`config.mk`:
```
export PLATFORM = asap7
export DESIGN_NAME = gumnut_port_timer_flat
export DESIGN_NICKNAME = d
export VERILOG_FILES = /design/src/rtl/gumnut_port_pkg.sv /design/src/rtl/gumnut_port_if.sv /design/src/rtl/gumnut_port_slave.sv /design/src/rtl/gumnut_port_timer.sv /design/src/flat_wrapper.sv
export SDC_FILE = /design/constraint.sdc
export NUM_CORES = 1
export LEC_CHECK = 0
export BUFFER_PORTS_ARGS = -buffer_cell BUFx2_ASAP7_75t_R
export CAP_MARGIN = 20
export CORE_MARGIN = 1.5
export CORE_UTILIZATION = 60
export CORNER = WC
export CTS_CLUSTER_SIZE = 25
export DETAILED_ROUTE_END_ITERATION = 7
export PLACE_DENSITY = 0.93
export SLEW_MARGIN = 20
export SYNTH_ARGS = -nofsm -noshare
export SYNTH_HDL_FRONTEND = slang
export SYNTH_SLANG_ARGS = --single-unit
```
`constraint.sdc`:
```
# times in ps, capacitances in fF
create_clock -name clk_i -period 870 [get_ports clk_i]
set_input_delay 0 -clock clk_i [delete_from_list [all_inputs] [get_ports clk_i]]
set_output_delay 0 -clock clk_i [all_outputs]
set_load 0.5 [all_outputs]
```
`src/rtl/gumnut_port_pkg.sv`:
```
// Shared constants and types for Gumnut I/O port peripherals.
// Register offsets and control-bit positions of the port timer.
package gumnut_port_pkg;

    typedef logic [7:0] port_word_t;

    localparam logic [2:0] OFF_CTRL   = 3'd0;
    localparam logic [2:0] OFF_STATUS = 3'd1;
    localparam logic [2:0] OFF_RLD_LO = 3'd2;
    localparam logic [2:0] OFF_RLD_HI = 3'd3;
    localparam logic [2:0] OFF_CNT_LO = 3'd4;
    localparam logic [2:0] OFF_CNT_HI = 3'd5;
    localparam logic [2:0] OFF_PRESC  = 3'd6;

    localparam int CTRL_EN   = 0;
    localparam int CTRL_AUTO = 1;
    localparam int CTRL_IE   = 2;

endpackage

```
`src/rtl/gumnut_port_if.sv`:
```
// Gumnut I/O port bus: core (master) to peripheral (slave).
interface gumnut_port_if;
    import gumnut_port_pkg::*;

    logic       port_cyc_i;
    logic       port_stb_i;
    logic       port_we_i;
    port_word_t port_adr_i;
    port_word_t port_dat_i;
    logic       port_ack_o;
    port_word_t port_dat_o;

    modport master (
        output port_cyc_i, port_stb_i, port_we_i,
        output port_adr_i, port_dat_i,
        input  port_ack_o, port_dat_o
    );

    modport slave (
        input  port_cyc_i, port_stb_i, port_we_i,
        input  port_adr_i, port_dat_i,
        output port_ack_o, port_dat_o
    );

endinterface

```
`src/rtl/gumnut_port_slave.sv`:
```
// Reusable port-bus slave: 8-word decode, one-cycle ack pulse,
// registered read data that is zero whenever ack is low.
module gumnut_port_slave
    import gumnut_port_pkg::*;
#(
    parameter port_word_t BASE_ADDR = 8'h10
) (
    input  logic         clk_i,
    input  logic         rst_i,
    gumnut_port_if.slave bus,
    input  port_word_t   rd_data,
    output logic [2:0]   off,
    output logic         wr_en,
    output logic         rd_en,
    output port_word_t   wr_data
);

    logic       sel;
    logic       acc;
    logic       ack_q;
    port_word_t dat_q;

    assign sel = bus.port_cyc_i & bus.port_stb_i
               & (bus.port_adr_i[7:3] == BASE_ADDR[7:3]);

    // A held strobe must not produce a second access on the ack cycle.
    assign acc     = sel & ~ack_q;
    assign wr_en   = acc & bus.port_we_i;
    assign rd_en   = acc & ~bus.port_we_i;
    assign off     = bus.port_adr_i[2:0];
    assign wr_data = bus.port_dat_i;

    always_ff @(posedge clk_i or negedge rst_i) begin
        if (!rst_i) begin
            ack_q <= 1'b0;
            dat_q <= '0;
        end else begin
            ack_q <= acc;
            dat_q <= rd_en ? rd_data : '0;
        end
    end

    assign bus.port_ack_o = ack_q;
    assign bus.port_dat_o = dat_q;

endmodule

```
`src/rtl/gumnut_port_timer.sv`:
```
// 16-bit interval timer with 8-bit prescaler on the Gumnut port bus.
// Expiry raises int_req_o when enabled; int_ack_i or W1C clears it.
module gumnut_port_timer
    import gumnut_port_pkg::*;
#(
    parameter port_word_t BASE_ADDR = 8'h10
) (
    input  logic         clk_i,
    input  logic         rst_i,
    gumnut_port_if.slave bus,
    output logic         int_req_o,
    input  logic         int_ack_i
);

    logic [2:0]  off;
    logic        wr_en;
    logic        rd_en;
    port_word_t  wr_data;
    port_word_t  rd_data;

    logic        en;
    logic        auto_rld;
    logic        ie;
    logic        exp_q;
    logic [15:0] reload;
    logic [15:0] count;
    port_word_t  rld_lo;
    port_word_t  cnt_hi_sh;
    port_word_t  presc;
    port_word_t  psc_cnt;

    logic wr_ctrl, wr_status, wr_rlo, wr_rhi, wr_presc;
    logic rd_clo, psc_wrap, tick, expire;

    gumnut_port_slave #(
        .BASE_ADDR(BASE_ADDR)
    ) u_slave (
        .clk_i  (clk_i),
        .rst_i  (rst_i),
        .bus    (bus),
        .rd_data(rd_data),
        .off    (off),
        .wr_en  (wr_en),
        .rd_en  (rd_en),
        .wr_data(wr_data)
    );

    assign wr_ctrl   = wr_en & (off == OFF_CTRL);
    assign wr_status = wr_en & (off == OFF_STATUS);
    assign wr_rlo    = wr_en & (off == OFF_RLD_LO);
    assign wr_rhi    = wr_en & (off == OFF_RLD_HI);
    assign wr_presc  = wr_en & (off == OFF_PRESC);
    assign rd_clo    = rd_en & (off == OFF_CNT_LO);

    // A RELOAD_HI write swallows a coincident tick.
    assign psc_wrap = en & (psc_cnt == presc);
    assign tick     = psc_wrap & ~wr_rhi;
    assign expire   = tick & (count == 16'd0);

    always_comb begin
        rd_data = '0;
        case (off)
            OFF_CTRL:   rd_data = {5'd0, ie, auto_rld, en};
            OFF_STATUS: rd_data = {7'd0, exp_q};
            OFF_RLD_LO: rd_data = rld_lo;
            OFF_RLD_HI: rd_data = reload[15:8];
            OFF_CNT_LO: rd_data = count[7:0];
            OFF_CNT_HI: rd_data = cnt_hi_sh;
            OFF_PRESC:  rd_data = presc;
            default:    rd_data = '0;
        endcase
    end

    always_ff @(posedge clk_i or negedge rst_i) begin
        if (!rst_i) begin
            en       <= 1'b0;
            auto_rld <= 1'b0;
            ie       <= 1'b0;
        end else if (wr_ctrl) begin
            en       <= wr_data[CTRL_EN];
            auto_rld <= wr_data[CTRL_AUTO];
            ie       <= wr_data[CTRL_IE];
        end else if (expire && !auto_rld) begin
            en <= 1'b0;
        end
    end

    always_ff @(posedge clk_i or negedge rst_i) begin
        if (!rst_i) begin
            exp_q     <= 1'b0;
            int_req_o <= 1'b0;
        end else begin
            if (expire)
                exp_q <= 1'b1;
            else if (int_ack_i || (wr_status && wr_data[0]))
                exp_q <= 1'b0;
            int_req_o <= exp_q & ie;
        end
    end

    always_ff @(posedge clk_i or negedge rst_i) begin
        if (!rst_i) begin
            rld_lo    <= '0;
            reload    <= '0;
            presc     <= '0;
            cnt_hi_sh <= '0;
        end else begin
            if (wr_rlo)
                rld_lo <= wr_data;
            if (wr_rhi)
                reload <= {wr_data, rld_lo};
            if (wr_presc)
                presc <= wr_data;
            if (rd_clo)
                cnt_hi_sh <= count[15:8];
        end
    end

    always_ff @(posedge clk_i or negedge rst_i) begin
        if (!rst_i) begin
            psc_cnt <= '0;
            count   <= '0;
        end else begin
            if (wr_rhi)
                psc_cnt <= '0;
            else if (en)
                psc_cnt <= psc_wrap ? 8'd0 : psc_cnt + 8'd1;

            if (wr_rhi)
                count <= {wr_data, rld_lo};
            else if (tick && count != 16'd0)
                count <= count - 16'd1;
            else if (expire && auto_rld)
                count <= reload;
        end
    end

endmodule

```
`src/flat_wrapper.sv`:
```
// flat-port wrapper written by rule: the top's interface ports become plain ports
module gumnut_port_timer_flat import gumnut_port_pkg::*;
#(
    parameter port_word_t BASE_ADDR = 8'h10
)
  (clk_i, rst_i, int_req_o, int_ack_i, bus_port_cyc_i, bus_port_stb_i, bus_port_we_i, bus_port_adr_i, bus_port_dat_i, bus_port_ack_o, bus_port_dat_o);
  gumnut_port_if bus_i ();
  input  logic clk_i;
  input  logic rst_i;
  output logic int_req_o;
  input  logic int_ack_i;
  input wire logic [$bits(bus_i.port_cyc_i)-1:0] bus_port_cyc_i;
  input wire logic [$bits(bus_i.port_stb_i)-1:0] bus_port_stb_i;
  input wire logic [$bits(bus_i.port_we_i)-1:0] bus_port_we_i;
  input wire logic [$bits(bus_i.port_adr_i)-1:0] bus_port_adr_i;
  input wire logic [$bits(bus_i.port_dat_i)-1:0] bus_port_dat_i;
  output wire logic [$bits(bus_i.port_ack_o)-1:0] bus_port_ack_o;
  output wire logic [$bits(bus_i.port_dat_o)-1:0] bus_port_dat_o;
  assign bus_i.port_cyc_i = bus_port_cyc_i;
  assign bus_i.port_stb_i = bus_port_stb_i;
  assign bus_i.port_we_i = bus_port_we_i;
  assign bus_i.port_adr_i = bus_port_adr_i;
  assign bus_i.port_dat_i = bus_port_dat_i;
  assign bus_port_ack_o = bus_i.port_ack_o;
  assign bus_port_dat_o = bus_i.port_dat_o;
  gumnut_port_timer #(.BASE_ADDR(BASE_ADDR)) u_core (.clk_i(clk_i), .rst_i(rst_i), .bus(bus_i), .int_req_o(int_req_o), .int_ack_i(int_ack_i));
endmodule
```
* Word-level counts from Yosys, hierarchy flattened
Index checks and enable logic that the tools add are counted.
** Word-level totals
- Register bits after elaboration :: 78
- Output and inout bits :: 10
- Logic and storage cells :: 66
- Input port bits :: 22
** Operators by class
- Bitwise logic cells :: 18
- Add/sub/neg operators :: 2
- Reduce and logical (&&, ||, !) cells :: 13
- Eq/ne operators :: 8
- Muxes and demuxes :: 12
** Operator list (number)
- $pmux W8 S7 :: 1
- $mux W16 :: 3
- $mux W8 :: 4
- $logic_not A16 Y1 :: 1
- $reduce_bool A16 Y1 :: 1
- $sub A16 B1 Y16 const B :: 1
- $and A1 B1 Y1 :: 15
- $eq A3 B3 Y1 const B :: 3
- $add A8 B1 Y8 const B :: 1
- $eq A8 B8 Y1 :: 1
- $eq A3 B2 Y1 const B :: 2
- $reduce_bool A2 Y1 :: 3
- $eq A5 B2 Y1 const B :: 1
- $logic_and A1 B1 Y1 :: 4
- $mux W1 :: 4
- $eq A3 B1 Y1 const B :: 1
- $logic_not A3 Y1 :: 1
- $not A1 Y1 :: 3
- $reduce_bool A3 Y1 :: 1
- $logic_not A1 Y1 :: 1
- $logic_or A1 B1 Y1 :: 1

* Longest topological paths before layout
Gate-level depths: netlist (run 1).
- Depth after elaboration :: 12
- Depth in mapped cells :: 9
- Depth with buffers taken out :: 7

* By module
A second synthesis (run 1) with hierarchy kept.
** Unflattened totals
- Cells, all modules :: 477
- Area, all modules :: 68.234 um^2
** Modules (own cells, without submodules)
- gumnut_port_timer :: instances 1, cells each 427, area an instance 61.703 um^2, sequential area each 26.157 um^2
- gumnut_port_slave :: instances 1, cells each 50, area an instance 6.532 um^2, sequential area each 3.412 um^2

* Least setup slack after synthesis (run 1)
No wires, ideal clock.
- Kind :: register -> register
- Start :: reg u_core.psc_cnt[3]
- End :: reg u_core.count[8]
- Path buffers :: 3
- Library setup time :: 33.3 ps
- Cell stages (with the launch flop) :: 10
- Data arrival time :: 467.3 ps
- Period minus slack after synthesis :: 500.6 ps
- Data required time :: 836.7 ps
- Slack :: 369.4 ps
- Path through :: DFFASRHQNx1 > BUFx6f > XOR2x2 > OR4x1 > OR3x1 > BUFx6f > NOR3x1 > AO21x1 > AO32x1 > BUFx2
** On the way
- Cells in the longest elaborated chain, start to end :: 6
- Elaborated cells between the ends (all ways) :: 9
- Those cells by class :: 1 x eq/ne; 2 x mux; 3 x bitwise; 3 x reduce/logical
** RTL lines
- from (decl) :: line gumnut_port_timer.sv:30 : port_word_t psc_cnt;
- from (signal assigned) :: line gumnut_port_timer.sv:127 : psc_cnt <= psc_wrap ? 8'd0 : psc_cnt + 8'd1;
- $eq A8 B8 Y1 * :: line gumnut_port_timer.sv:56 : assign psc_wrap = en & (psc_cnt == presc);
- $and A1 B1 Y1 * :: line gumnut_port_timer.sv:56
- $and A1 B1 Y1 * :: line gumnut_port_timer.sv:57 : assign tick = psc_wrap & ~wr_rhi;
- $and A1 B1 Y1 or $logic_and A1 B1 Y1 (tied branches) :: line gumnut_port_timer.sv:58, gumnut_port_timer.sv:131
- $logic_and A1 B1 Y1 or $mux W16 (tied branches) :: line gumnut_port_timer.sv:133, gumnut_port_timer.sv:131
- $reduce_bool A3 Y1 (no source line) or $mux W16 (tied branches)
- to (signal assigned) :: line gumnut_port_timer.sv:130 : count <= {wr_data, rld_lo};
- to (signal assigned) :: line gumnut_port_timer.sv:132 : count <= count - 16'd1;
- to (signal assigned) :: line gumnut_port_timer.sv:134 : count <= reload;
- to (decl) :: line gumnut_port_timer.sv:26 : logic [15:0] count;
Mark *: on every way between the ends. The rest lies on a longest branch, timed or not.
A chain may end at the register's enable or synchronous reset.

* Final worst setup path (run 1)
- Start :: reg u_core.psc_cnt[3]
- End :: reg u_core.count[3]
The elaborated chain is that of the path after synthesis.

==> results_dict.tcl, run 1 <==
set metrics [dict create \
    cpMaxStageDelayCell "DFFASRHQNx1" \
    yosysTopAreaCell "DFFASRHQNx1" \
    portBuffers 31 \
    cts_root_buf "BUFx2" \
    max-cap-violations 0 \
    synthMostInstantiatedCell "DFFASRHQNx1" \
    cts_num_sinks 78 \
    area_growth_syn_to_layout_pct 17.28 \
    m3_usage_pct 21.74 \
    grt_max_degree 51 \
    totalPowerFinal_mw 0.1973 \
    drcViolationCount 0 \
    cts_tree "built" \
    viasPerCell 7.630 \
    wl_mm 1.550 \
    die_h_um 13.45 \
    fp-row-count 38 \
    synth-main-ff-cell "DFFASRHQNx1" \
    synth.area.top_cells "DFFASRHQNx1 (45%), OA21x2 (6.1%), NAND2x1 (4.1%)" \
    fp.coreArea_um2 106.9 \
    path_max_fanout 19 \
    clk_path_buf_depth 2 \
    path_class "flip-flop to flip-flop" \
    ir_worst_vdd_uv 1321 \
    die_area_um2 180.8 \
    hold-worst-slack_ps 6.538 \
    seq_area_frac_synth_pct 45.16 \
    wl_per_cell_um 2.303 \
    synth.distinct_cells 33 \
    critPathMaxStageDelay_ps 142 \
    cts_setup_buffers 0 \
    routabilityCongestion 0.6351 \
    start_util_pct 61.24 \
    relSlewSlack_pct 29.79 \
    grt_pass1_wl_mm 2.395 \
    syn-mean-instance-area_um2 0.1471 \
    io-pin-count 32 \
    use_m4_pct 2.746 \
    htreeDepth 3 \
    final_hold_viol_count 0 \
    period_minus_slack_ps 600.8 \
    fp.dieW_um 13.45 \
    syn_area_um2 65.48 \
    rr_worst_depth 7 \
    vias 5135 \
    synth_warnings 1 \
    period_share_pct 69.06 \
    design_area_um2 76.79 \
    clk_pin_slew_ps 64 \
    synth_top_cell_area_share_pct 45.16 \
    setup.worst_path.start_class "flip-flop" \
    drtAntennaViolNets 0 \
    cp.arrival_ps 666 \
    setup_tns_ps 0 \
    place_area_um2 71.30 \
    drive_gt1_share_pct 39.20 \
    grt_usage_pct 10.42 \
    clock_skew_ps 12.41 \
    final_nets 614 \
    crit_chain "XOR2x2 -> OR4x1 -> OR3x1 -> BUFx2 -> OA21x2 -> OR2x2 -> OAI22x1" \
    crit_path_end_kind "flip-flop" \
    hold_depth 5 \
    cts_hold_buf 53 \
    clock.fmax_mhz 1664 \
    n_fill_cell 420 \
    synth-async-reset-ratio_pct 100.0 \
    grt_pass1_vias 4617 \
    outcome "completed" \
    yosys-top-cells-count "DFFASRHQNx1 (78), OA21x2 (39), INVx1 (31), NAND2x1 (31), AND2x2 (30)" \
    dp_hpwl_mm 1.051 \
    drv_slew 0 \
    synth_seq_cells 78 \
    tightest_slew_ps 224.7 \
    reg2reg_slack_ps 269 \
    grt_remaining_overflow 0 \
    firstDrtPassIters 4 \
    drt_iter0_drc 189 \
    setup_viol_count_final 0 \
    grt-busiest-layer "M2" \
    rsz0062_at_grt "no" \
    num_antenna_cells 0 \
    insertion_delay_ps 103 \
    worst_hold_path_type "input pin to flip-flop" \
    leakage_nw 842.1 \
    cts_buffers 9 \
    synth_cells 445 \
    worstPathRequired_ps 936 \
    p_per_area_mw_per_mm2 2569 \
    use_m2_pct 23.13 \
]
## per-stage QoR
stage,utilization (%),setup slack (ps),instances
after floorplan,-,369.4,522
after global placement,66.68,296.8,604
after detailed placement,66.68,287.1,604
after CTS,71.82,274.4,673
after global routing,71.82,255.3,673
final,71.82,269.2,673
## cell usage in the layout (no fill, tap or decap), drive strengths merged, types with 12 or more instances in the layout
cell	instances
AND2	30
AND3	12
AO21	24
AOI21	15
BUF	99
DFFASRHQN	78
INV	37
NAND2	31
NOR2	25
OA21	39
OA211	12
OR2	16
OR3	22
TIEHI	78
## registers in the layout, summed over array words and instances (netlist names), 8 cells and up
| signal | flops |
|---|---|
| u_core.cnt_hi_sh | 8 |
| u_core.count | 16 |
| u_core.presc | 8 |
| u_core.psc_cnt | 8 |
| u_core.reload | 16 |
| u_core.rld_lo | 8 |
| u_core.u_slave.bus.port_dat_o | 8 |
## power breakdown
part | leakage, nW | switching (mW) | internal (mW)
Sequential | 205 | 0.0141 | 0.0798
Clock | 24.0 | 0.0292 | 0.0192
Combinational | 613 | 0.0227 | 0.0314
Total | 842 | 0.0660 | 0.130
## worst paths after layout
path                              startpoint               end
setup / recovery           u_core.psc_cnt[3]   u_core.count[3]
hold / removal             bus_port_dat_i[7]  u_core.rld_lo[7]
max in group asynchronous              rst_i   u_core.count[0]
min in group asynchronous              rst_i         u_core.ie
setup reg to reg           u_core.psc_cnt[3]   u_core.count[3]
hold reg to reg             u_core.reload[5]  u_core.reload[5]
## cell families after synthesis
family / share of synthesized area, %
buf+inv: 5.700
other cells: 0.06680
compound gates: 22.78
xor+xnor: 4.164
simple gates: 22.13
flops: 45.16
## critical path: cells and delay by family (launching register included)
| family | cells | cell delay [ps] |
|---|---|---|
| flip-flops | 1 | 142 |
| buffers and inverters | 1 | 72 |
| AND/OR/NAND/NOR | 3 | 182 |
| XOR/XNOR | 1 | 55 |
| AO/OA/AOI/OAI | 2 | 108 |
## per-layer routing
metal	part of all wire [%]	vias to the layer above	routed length, um
M1	-	1771	-
M2	29	2710	449
M3	51	584	790
M4	16	65	249
M5	3.8	5	59
M6	0.13	0	2
M7	0	-	0
## cell type report
cell class / instances / area (um2) / area share (%)
clock buffer: 12 / 1.181 / 1.538
clock inverter: 4 / 0.3499 / 0.4557
timing repair buffer: 87 / 6.459 / 8.411
sequential: 78 / 29.57 / 38.50
tap: 76 / 2.216 / 2.886
inverter: 33 / 1.473 / 1.918
multi-input combinational: 305 / 32.13 / 41.85
tie: 78 / 3.412 / 4.443
Note: power is estimated with default switching activity, not from simulation.
==> run 2, diff against run 1 <==
--- a/config.mk
+++ b/config.mk
@@ -5,14 +5,15 @@
 export SDC_FILE = /design/constraint.sdc
 export NUM_CORES = 1
 export LEC_CHECK = 0
+export ABC_AREA = 1
 export BUFFER_PORTS_ARGS = -buffer_cell BUFx2_ASAP7_75t_R
 export CAP_MARGIN = 20
 export CORE_MARGIN = 1.5
-export CORE_UTILIZATION = 60
+export CORE_UTILIZATION = 56
 export CORNER = WC
 export CTS_CLUSTER_SIZE = 25
 export DETAILED_ROUTE_END_ITERATION = 7
-export PLACE_DENSITY = 0.93
+export PLACE_DENSITY = 0.91
 export SLEW_MARGIN = 20
 export SYNTH_ARGS = -nofsm -noshare
 export SYNTH_HDL_FRONTEND = slang
==> constraint.sdc (replaced) <==
# times in ps, capacitances in fF
create_clock -name clk_i -period 504 [get_ports clk_i]
set_input_delay 0 -clock clk_i [delete_from_list [all_inputs] [get_ports clk_i]]
set_output_delay 0 -clock clk_i [all_outputs]
set_load 0.5 [all_outputs]
==> run 2 against run 1 <==
  * Utilization is 2.7 points lower
  * Worst setup slack worse by 250 ps
  * Critical path type unchanged
  * Register-to-register slack worse by 250 ps
  * Highest routed layer is now M5
  * Sequential power is 52% higher
  * Power is 71% higher
  * Critical path depth is 3 higher
  * Clock skew is 5.3 ps lower
  * Flip-flop and latch count stayed put
  * Synthesized area is 11% higher
  * Cell area is 13% higher
  * Synthesized cell count is 16% higher
  * Global-route usage is 1.1 points lower
==> results_dict.tcl, run 2 <==
set metrics [dict create \
    insertion_delay_ps 96 \
    seq_area_frac_synth_pct 40.80 \
    num_antenna_cells 0 \
    synth.area.top_cells "DFFASRHQNx1 (41%), NOR2x1 (7.2%), NAND2x1 (5.9%)" \
    grt_remaining_overflow 0 \
    grt_usage_pct 9.365 \
    vias 5225 \
    final_nets 716 \
    setup_tns_ps 0 \
    fp.dieW_um 14.38 \
    outcome "completed" \
    synth_warnings 1 \
    path_class "flip-flop to flip-flop" \
    leakage_nw 961.4 \
    die_area_um2 206.6 \
    swShare_pct 33.25 \
    drv_slew 0 \
    final_cell_mix "BUFx2 (98), INVx1 (78), DFFASRHQNx1 (78), TIEHIx1 (78), NOR2x1 (60)" \
    crit_path_end_kind "flip-flop" \
    p_comb_share_pct 29.3 \
    synth.distinct_cells 34 \
    design_area_um2 86.72 \
    cts_root_buf "BUFx4" \
    period_share_pct 96.61 \
    synth_cells 517 \
    yosys-top-cells-count "DFFASRHQNx1 (78), INVx1 (78), NOR2x1 (60)" \
    worst_hold_path_type "input pin to flip-flop" \
    synth_comb_area_leader "simple AND/OR/NAND/NOR gates" \
    path_max_fanout 5 \
    tightest_slew_ps 127.2 \
    final_common_cell "BUFx2" \
    cp.arrival_ps 554 \
    dp_cells 715 \
    synth-async-reset-ratio_pct 100.0 \
    relSlewSlack_pct 60.24 \
    ir_worst_vdd_uv 1319 \
    cts_tree "built" \
    portBuffers 31 \
    fp.coreArea_um2 125.5 \
    start_util_pct 57.72 \
    die_h_um 14.38 \
    max-cap-violations 0 \
    cts_buffers 9 \
    grt_pass1_wl_mm 2.477 \
    net-switching-power_mw 0.1122 \
    totalPowerFinal_mw 0.3374 \
    routabilityCongestion 0.5925 \
    rsz0062_at_grt "no" \
    io-pin-count 32 \
    wl_per_cell_um 1.992 \
    seqPwrFrac_pct 42.3 \
    firstDrtPassIters 4 \
    drtAntennaViolNets 0 \
    final_hold_viol_count 0 \
    dp_hpwl_mm 1.193 \
    layoutNonFillerInstCount 781 \
    clkPwrFrac_pct 28.4 \
    synth-main-ff-cell "DFFASRHQNx1" \
    drcViolationCount 0 \
    fp-row-count 41 \
    htreeDepth 3 \
    synth_top_cell_area_share_pct 40.80 \
    synth_fa_ha_area_share_pct 0 \
    worstPathRequired_ps 571 \
    period_minus_slack_ps 486.9 \
    clock.fmax_mhz 2054 \
    viasPerCell 6.690 \
    internal-power_mw 0.2242 \
    cts_num_sinks 78 \
    place_area_um2 80.82 \
    m3_usage_pct 20.06 \
    synth_seq_cells 78 \
    clk_path_buf_depth 2 \
    area_growth_syn_to_layout_pct 19.68 \
    clock_skew_ps 7.124 \
    yosysTopAreaCell "DFFASRHQNx1" \
    syn-mean-instance-area_um2 0.1402 \
    synth-simple-area-share_pct 25.47 \
    grt-busiest-layer "M2" \
    n_fill_cell 588 \
    hold-worst-slack_ps 4.738 \
    grt_max_degree 54 \
    synth_compound_area_share_pct 21.01 \
    clk_pin_slew_ps 39 \
    setup_viol_count_final 0 \
    synth_xor_area_share_pct 5.091 \
    drive_gt1_share_pct 30.62 \
    grt_pass1_vias 4845 \
    top_regs "u_core.count: 16 flops, u_core.reload: 16 flops" \
    use_m4_pct 2.047 \
    drt_iter0_drc 109 \
    setup.worst_path.start_class "flip-flop" \
    syn_area_um2 72.46 \
    use_m2_pct 20.93 \
    p_per_area_mw_per_mm2 3890 \
    wl_mm 1.556 \
]
==> run 2: changes by cell type in the layout (fill, tap and decap cells not counted), sizes merged, moves of 16 or more <==
cell,delta
OAI21,+24
AO21,+23
NOR2,+38
NAND2,+29
BUF,+21
INV,+47
OR2,-16
OA21,-29
OR3,-22
==> run 2: critical path: stages, from the launching register on <==
cell and delay (ps):
DFFASRHQNx1 111, NAND2x2 41, NOR2x2 35, NAND2x2 36, BUFx2 55, NOR3x2 40
NAND3x2 43, NAND3x1 27, INVx1 23, OAI21x1 21, NAND2x2 22
==> run 2: cells by family after synthesis <==
logic type | count (synthesis)
and+or+nand+nor | 179
DFF | 78
xor gates and xnor gates | 23
buffers and inverters | 99
AOI/OAI and AO/OA | 137
other | 1
==> run 2: per-stage QoR <==
| step | utilization [%] | worst slack [ps] |
|---|---|---|
| global placement | 64.38 | 23.72 |
| finish | 69.08 | 17.08 |
| global route | 69.08 | 0.5204 |
| CTS | 68.40 | 12.50 |
| detailed placement | 64.38 | 15.75 |
| floorplan | - | 24.48 |
==> run 2: worst paths after layout <==
path / start / to / slack [ps] / cells after the start
min reg2reg: u_core.rld_lo[6] / u_core.reload[6] / 79 / 1
max: u_core.count[1] / u_core.count[8] / 17 / 10
max reg2reg: u_core.count[1] / u_core.count[8] / 17 / 10
max in group asynchronous: rst_i / u_core.count[4] / 421 / 7
min in group asynchronous: rst_i / u_core.psc_cnt[7] / 21 / 6
min: bus_port_dat_i[0] / u_core.reload[8] / 5 / 4
==> run 2: per-layer routing <==
metal  share of wire [%]  wire length (um)
M3                    53               827
M7                     0                 0
M4                    12               187
M6                     0                 0
M2                    33               508
M5                   2.1                33
==> run 2: repair_timing <==
action | in CTS | in global routing
hold buffers | 43 | 2
setup buffers | 0 | 5
setup endpoints to repair | 0 | 13
hold endpoints to repair | 86 | 11
==> run 2: cell type report <==
cell class | count | area [um2] | share of cell area, %
clock buffer | 12 | 1.473 | 1.698
inverter | 80 | 3.543 | 4.085
clock inverter | 4 | 0.3353 | 0.3867
timing repair buffer | 108 | 8.311 | 9.583
tie | 78 | 3.412 | 3.934
sequential | 78 | 29.57 | 34.10
tap | 82 | 2.391 | 2.757
multi-input combinational | 339 | 37.69 | 43.46
==> run 2: power by group through the flow <==
stage	clock network [mW]	registers [mW]	logic, mW
floorplan	0	0.145	0.0784
global placement	0	0.145	0.0909
detailed placement	0	0.146	0.0928
CTS	0.0962	0.143	0.0973
global route	0.101	0.143	0.103
finish	0.0959	0.143	0.0988
==> run 3, diff against run 2 <==
--- a/config.mk
+++ b/config.mk
@@ -8,12 +8,14 @@
 export ABC_AREA = 1
 export BUFFER_PORTS_ARGS = -buffer_cell BUFx2_ASAP7_75t_R
 export CAP_MARGIN = 20
+export CELL_PAD_IN_SITES_DETAIL_PLACEMENT = 0
+export CELL_PAD_IN_SITES_GLOBAL_PLACEMENT = 1
 export CORE_MARGIN = 1.5
-export CORE_UTILIZATION = 56
+export CORE_UTILIZATION = 45
 export CORNER = WC
 export CTS_CLUSTER_SIZE = 25
 export DETAILED_ROUTE_END_ITERATION = 7
-export PLACE_DENSITY = 0.91
+export PLACE_DENSITY = 0.9
 export SLEW_MARGIN = 20
 export SYNTH_ARGS = -nofsm -noshare
 export SYNTH_HDL_FRONTEND = slang
==> run 3 against run 2 <==
  * Die area rose by 19%
  * Worst hold slack worse by 0.48 ps
  * Utilization is 14 points lower
  * Sequential power about the same
  * Cell area decreased by 0.64%
  * Via count shrank 2.7%
  * Power rose by 0.18%
  * Critical endpoint is now u_core.psc_cnt[3]
  * Largest cell class unchanged
  * Highest routed layer is now M6
==> results_dict.tcl, run 3 (synthesized netlist as in run 2, its figures left out) <==
set metrics [dict create \
    path_class "flip-flop to flip-flop" \
    cts_root_buf "BUFx4" \
    top_regs "u_core.count: 16 flops, u_core.reload: 16 flops" \
    start_util_pct 46.17 \
    layoutNonFillerInstCount 782 \
    period_minus_slack_ps 488.6 \
    totalPowerFinal_mw 0.3380 \
    grt_pass1_wl_mm 2.449 \
    fp-row-count 46 \
    htreeDepth 3 \
    fin_util_pct 54.91 \
    leakage_nw 950.7 \
    hold-worst-slack_ps 4.257 \
    clock_skew_ps 6.743 \
    drcViolationCount 0 \
    n_fill_cell 820 \
    final_nets 707 \
    die_h_um 15.69 \
    fp.coreArea_um2 156.9 \
    grt_max_degree 51 \
    setup.worst_path.start_class "flip-flop" \
    relSlewSlack_pct 56.68 \
    grt_pass1_vias 4665 \
    crit_buf_inv 1 \
    portBuffers 31 \
    max-cap-violations 0 \
    fp.dieW_um 15.69 \
    setup_viol_count_final 0 \
    p_per_area_mw_per_mm2 3923 \
    period_share_pct 96.94 \
    setup_tns_ps 0 \
    use_m2_pct 18.33 \
    critPathMaxStageDelay_ps 103 \
    vias 5083 \
    area_growth_syn_to_layout_pct 18.91 \
    drv_slew 0 \
    rsz0062_at_grt "no" \
    tightest_slew_ps 138.6 \
    crit_path_end_kind "flip-flop" \
    num_antenna_cells 0 \
    die_area_um2 246.1 \
    use_m4_pct 1.868 \
    viasPerCell 6.500 \
    cp.arrival_ps 555 \
    insertion_delay_ps 95 \
    worstPathRequired_ps 570 \
    ir_worst_vdd_uv 1329 \
    grt-busiest-layer "M2" \
    grt_remaining_overflow 0 \
    drt_iter0_drc 137 \
    routabilityCongestion 0.5772 \
    firstDrtPassIters 4 \
    cts_tree "built" \
    final_cell_mix "BUFx2 (90), INVx1 (78), DFFASRHQNx1 (78), TIEHIx1 (78), NOR2x1 (60)" \
    worst_hold_path_type "input pin to flip-flop" \
    m3_usage_pct 16.08 \
    cpMaxStageDelayCell "DFFASRHQNx1" \
    drtAntennaViolNets 0 \
    cts_buffers 9 \
    io-pin-count 32 \
    clock.fmax_mhz 2047 \
    crit_chain "AND2x4 -> NAND2x2 -> NOR2x2 -> AND2x4 -> NAND2x2 -> BUFx4f -> NAND2x1 -> NAND2x1 -> AND3x1" \
    wl_per_cell_um 2.005 \
    dp_hpwl_mm 1.209 \
    cts_num_sinks 78 \
    drive_gt1_share_pct 29.28 \
    final_hold_viol_count 0 \
    final_common_cell "BUFx2" \
    grt_usage_pct 7.936 \
    clk_pin_slew_ps 37 \
    clk_path_buf_depth 2 \
    wl_mm 1.568 \
    path_max_fanout 13 \
    dp_cells 722 \
    outcome "completed" \
    cp_top_family "simple AND/OR/NAND/NOR gates" \
]
-- run 3: changes by cell type in the layout (fill, tap and decap cells not counted), sizes merged --
cell  previous run  this run
BUF            120       113
INV             84        82
-- run 3: final cells by class --
type	count	area (um2)	share of cell area, %
timing repair buffer	99	7.742	8.985
clock buffer	14	1.720	1.997
sequential	78	29.57	34.31
inverter	80	3.528	4.095
clock inverter	2	0.1458	0.1692
tie	78	3.412	3.959
multi-input combinational	339	37.37	43.37
tap	92	2.683	3.113
-- run 3: power breakdown --
part	leakage, nW	internal [mW]	switching [mW]
logic	717	0.0499	0.0455
clock network	32.1	0.0499	0.0488
registers	202	0.128	0.0145
-- run 3: path summary, 6_finish.rpt --
path	start	endpoint	slack (ps)	cells after the start
max	u_core.u_slave.bus.port_ack_o	u_core.psc_cnt[3]	15	9
min	bus_port_dat_i[0]	u_core.count[8]	4	6
max reg2reg	u_core.u_slave.bus.port_ack_o	u_core.psc_cnt[3]	15	9
min reg2reg	u_core.rld_lo[6]	u_core.reload[6]	78	1
max in group asynchronous	rst_i	u_core.count[6]	423	6
min in group asynchronous	rst_i	u_core.psc_cnt[6]	17	6
-- run 3: routing by layer --
metal | vias up | routed length [um]
M1 | 1909 | -
M2 | 2823 | 577
M3 | 320 | 800
M4 | 29 | 155
M5 | 2 | 33
M6 | 0 | 1
M7 | - | 0
-- run 3: worst min-delay path, stage by stage --
cell     delay (ps)
BUFx2            23
BUFx2            35
NAND2x1          22
OAI21x1          14
OAI21x1          20
NAND2x2          11
-- run 3: what timing repair did --
action                                  4_1_cts  5_1_grt
hold buffers                                 42        1
hold endpoints to repair                     85        1
setup buffers                                 0        1
endpoints found under the setup margin        0        9
-- run 3: per-stage QoR --
stage	area (um2)	setup slack (ps)
final	86.17	15.41
after global routing	86.17	0.7080
after CTS	85.99	7.865
after detailed placement	80.96	12.17
after global placement	80.96	20.21
after floorplan	75.83	24.48
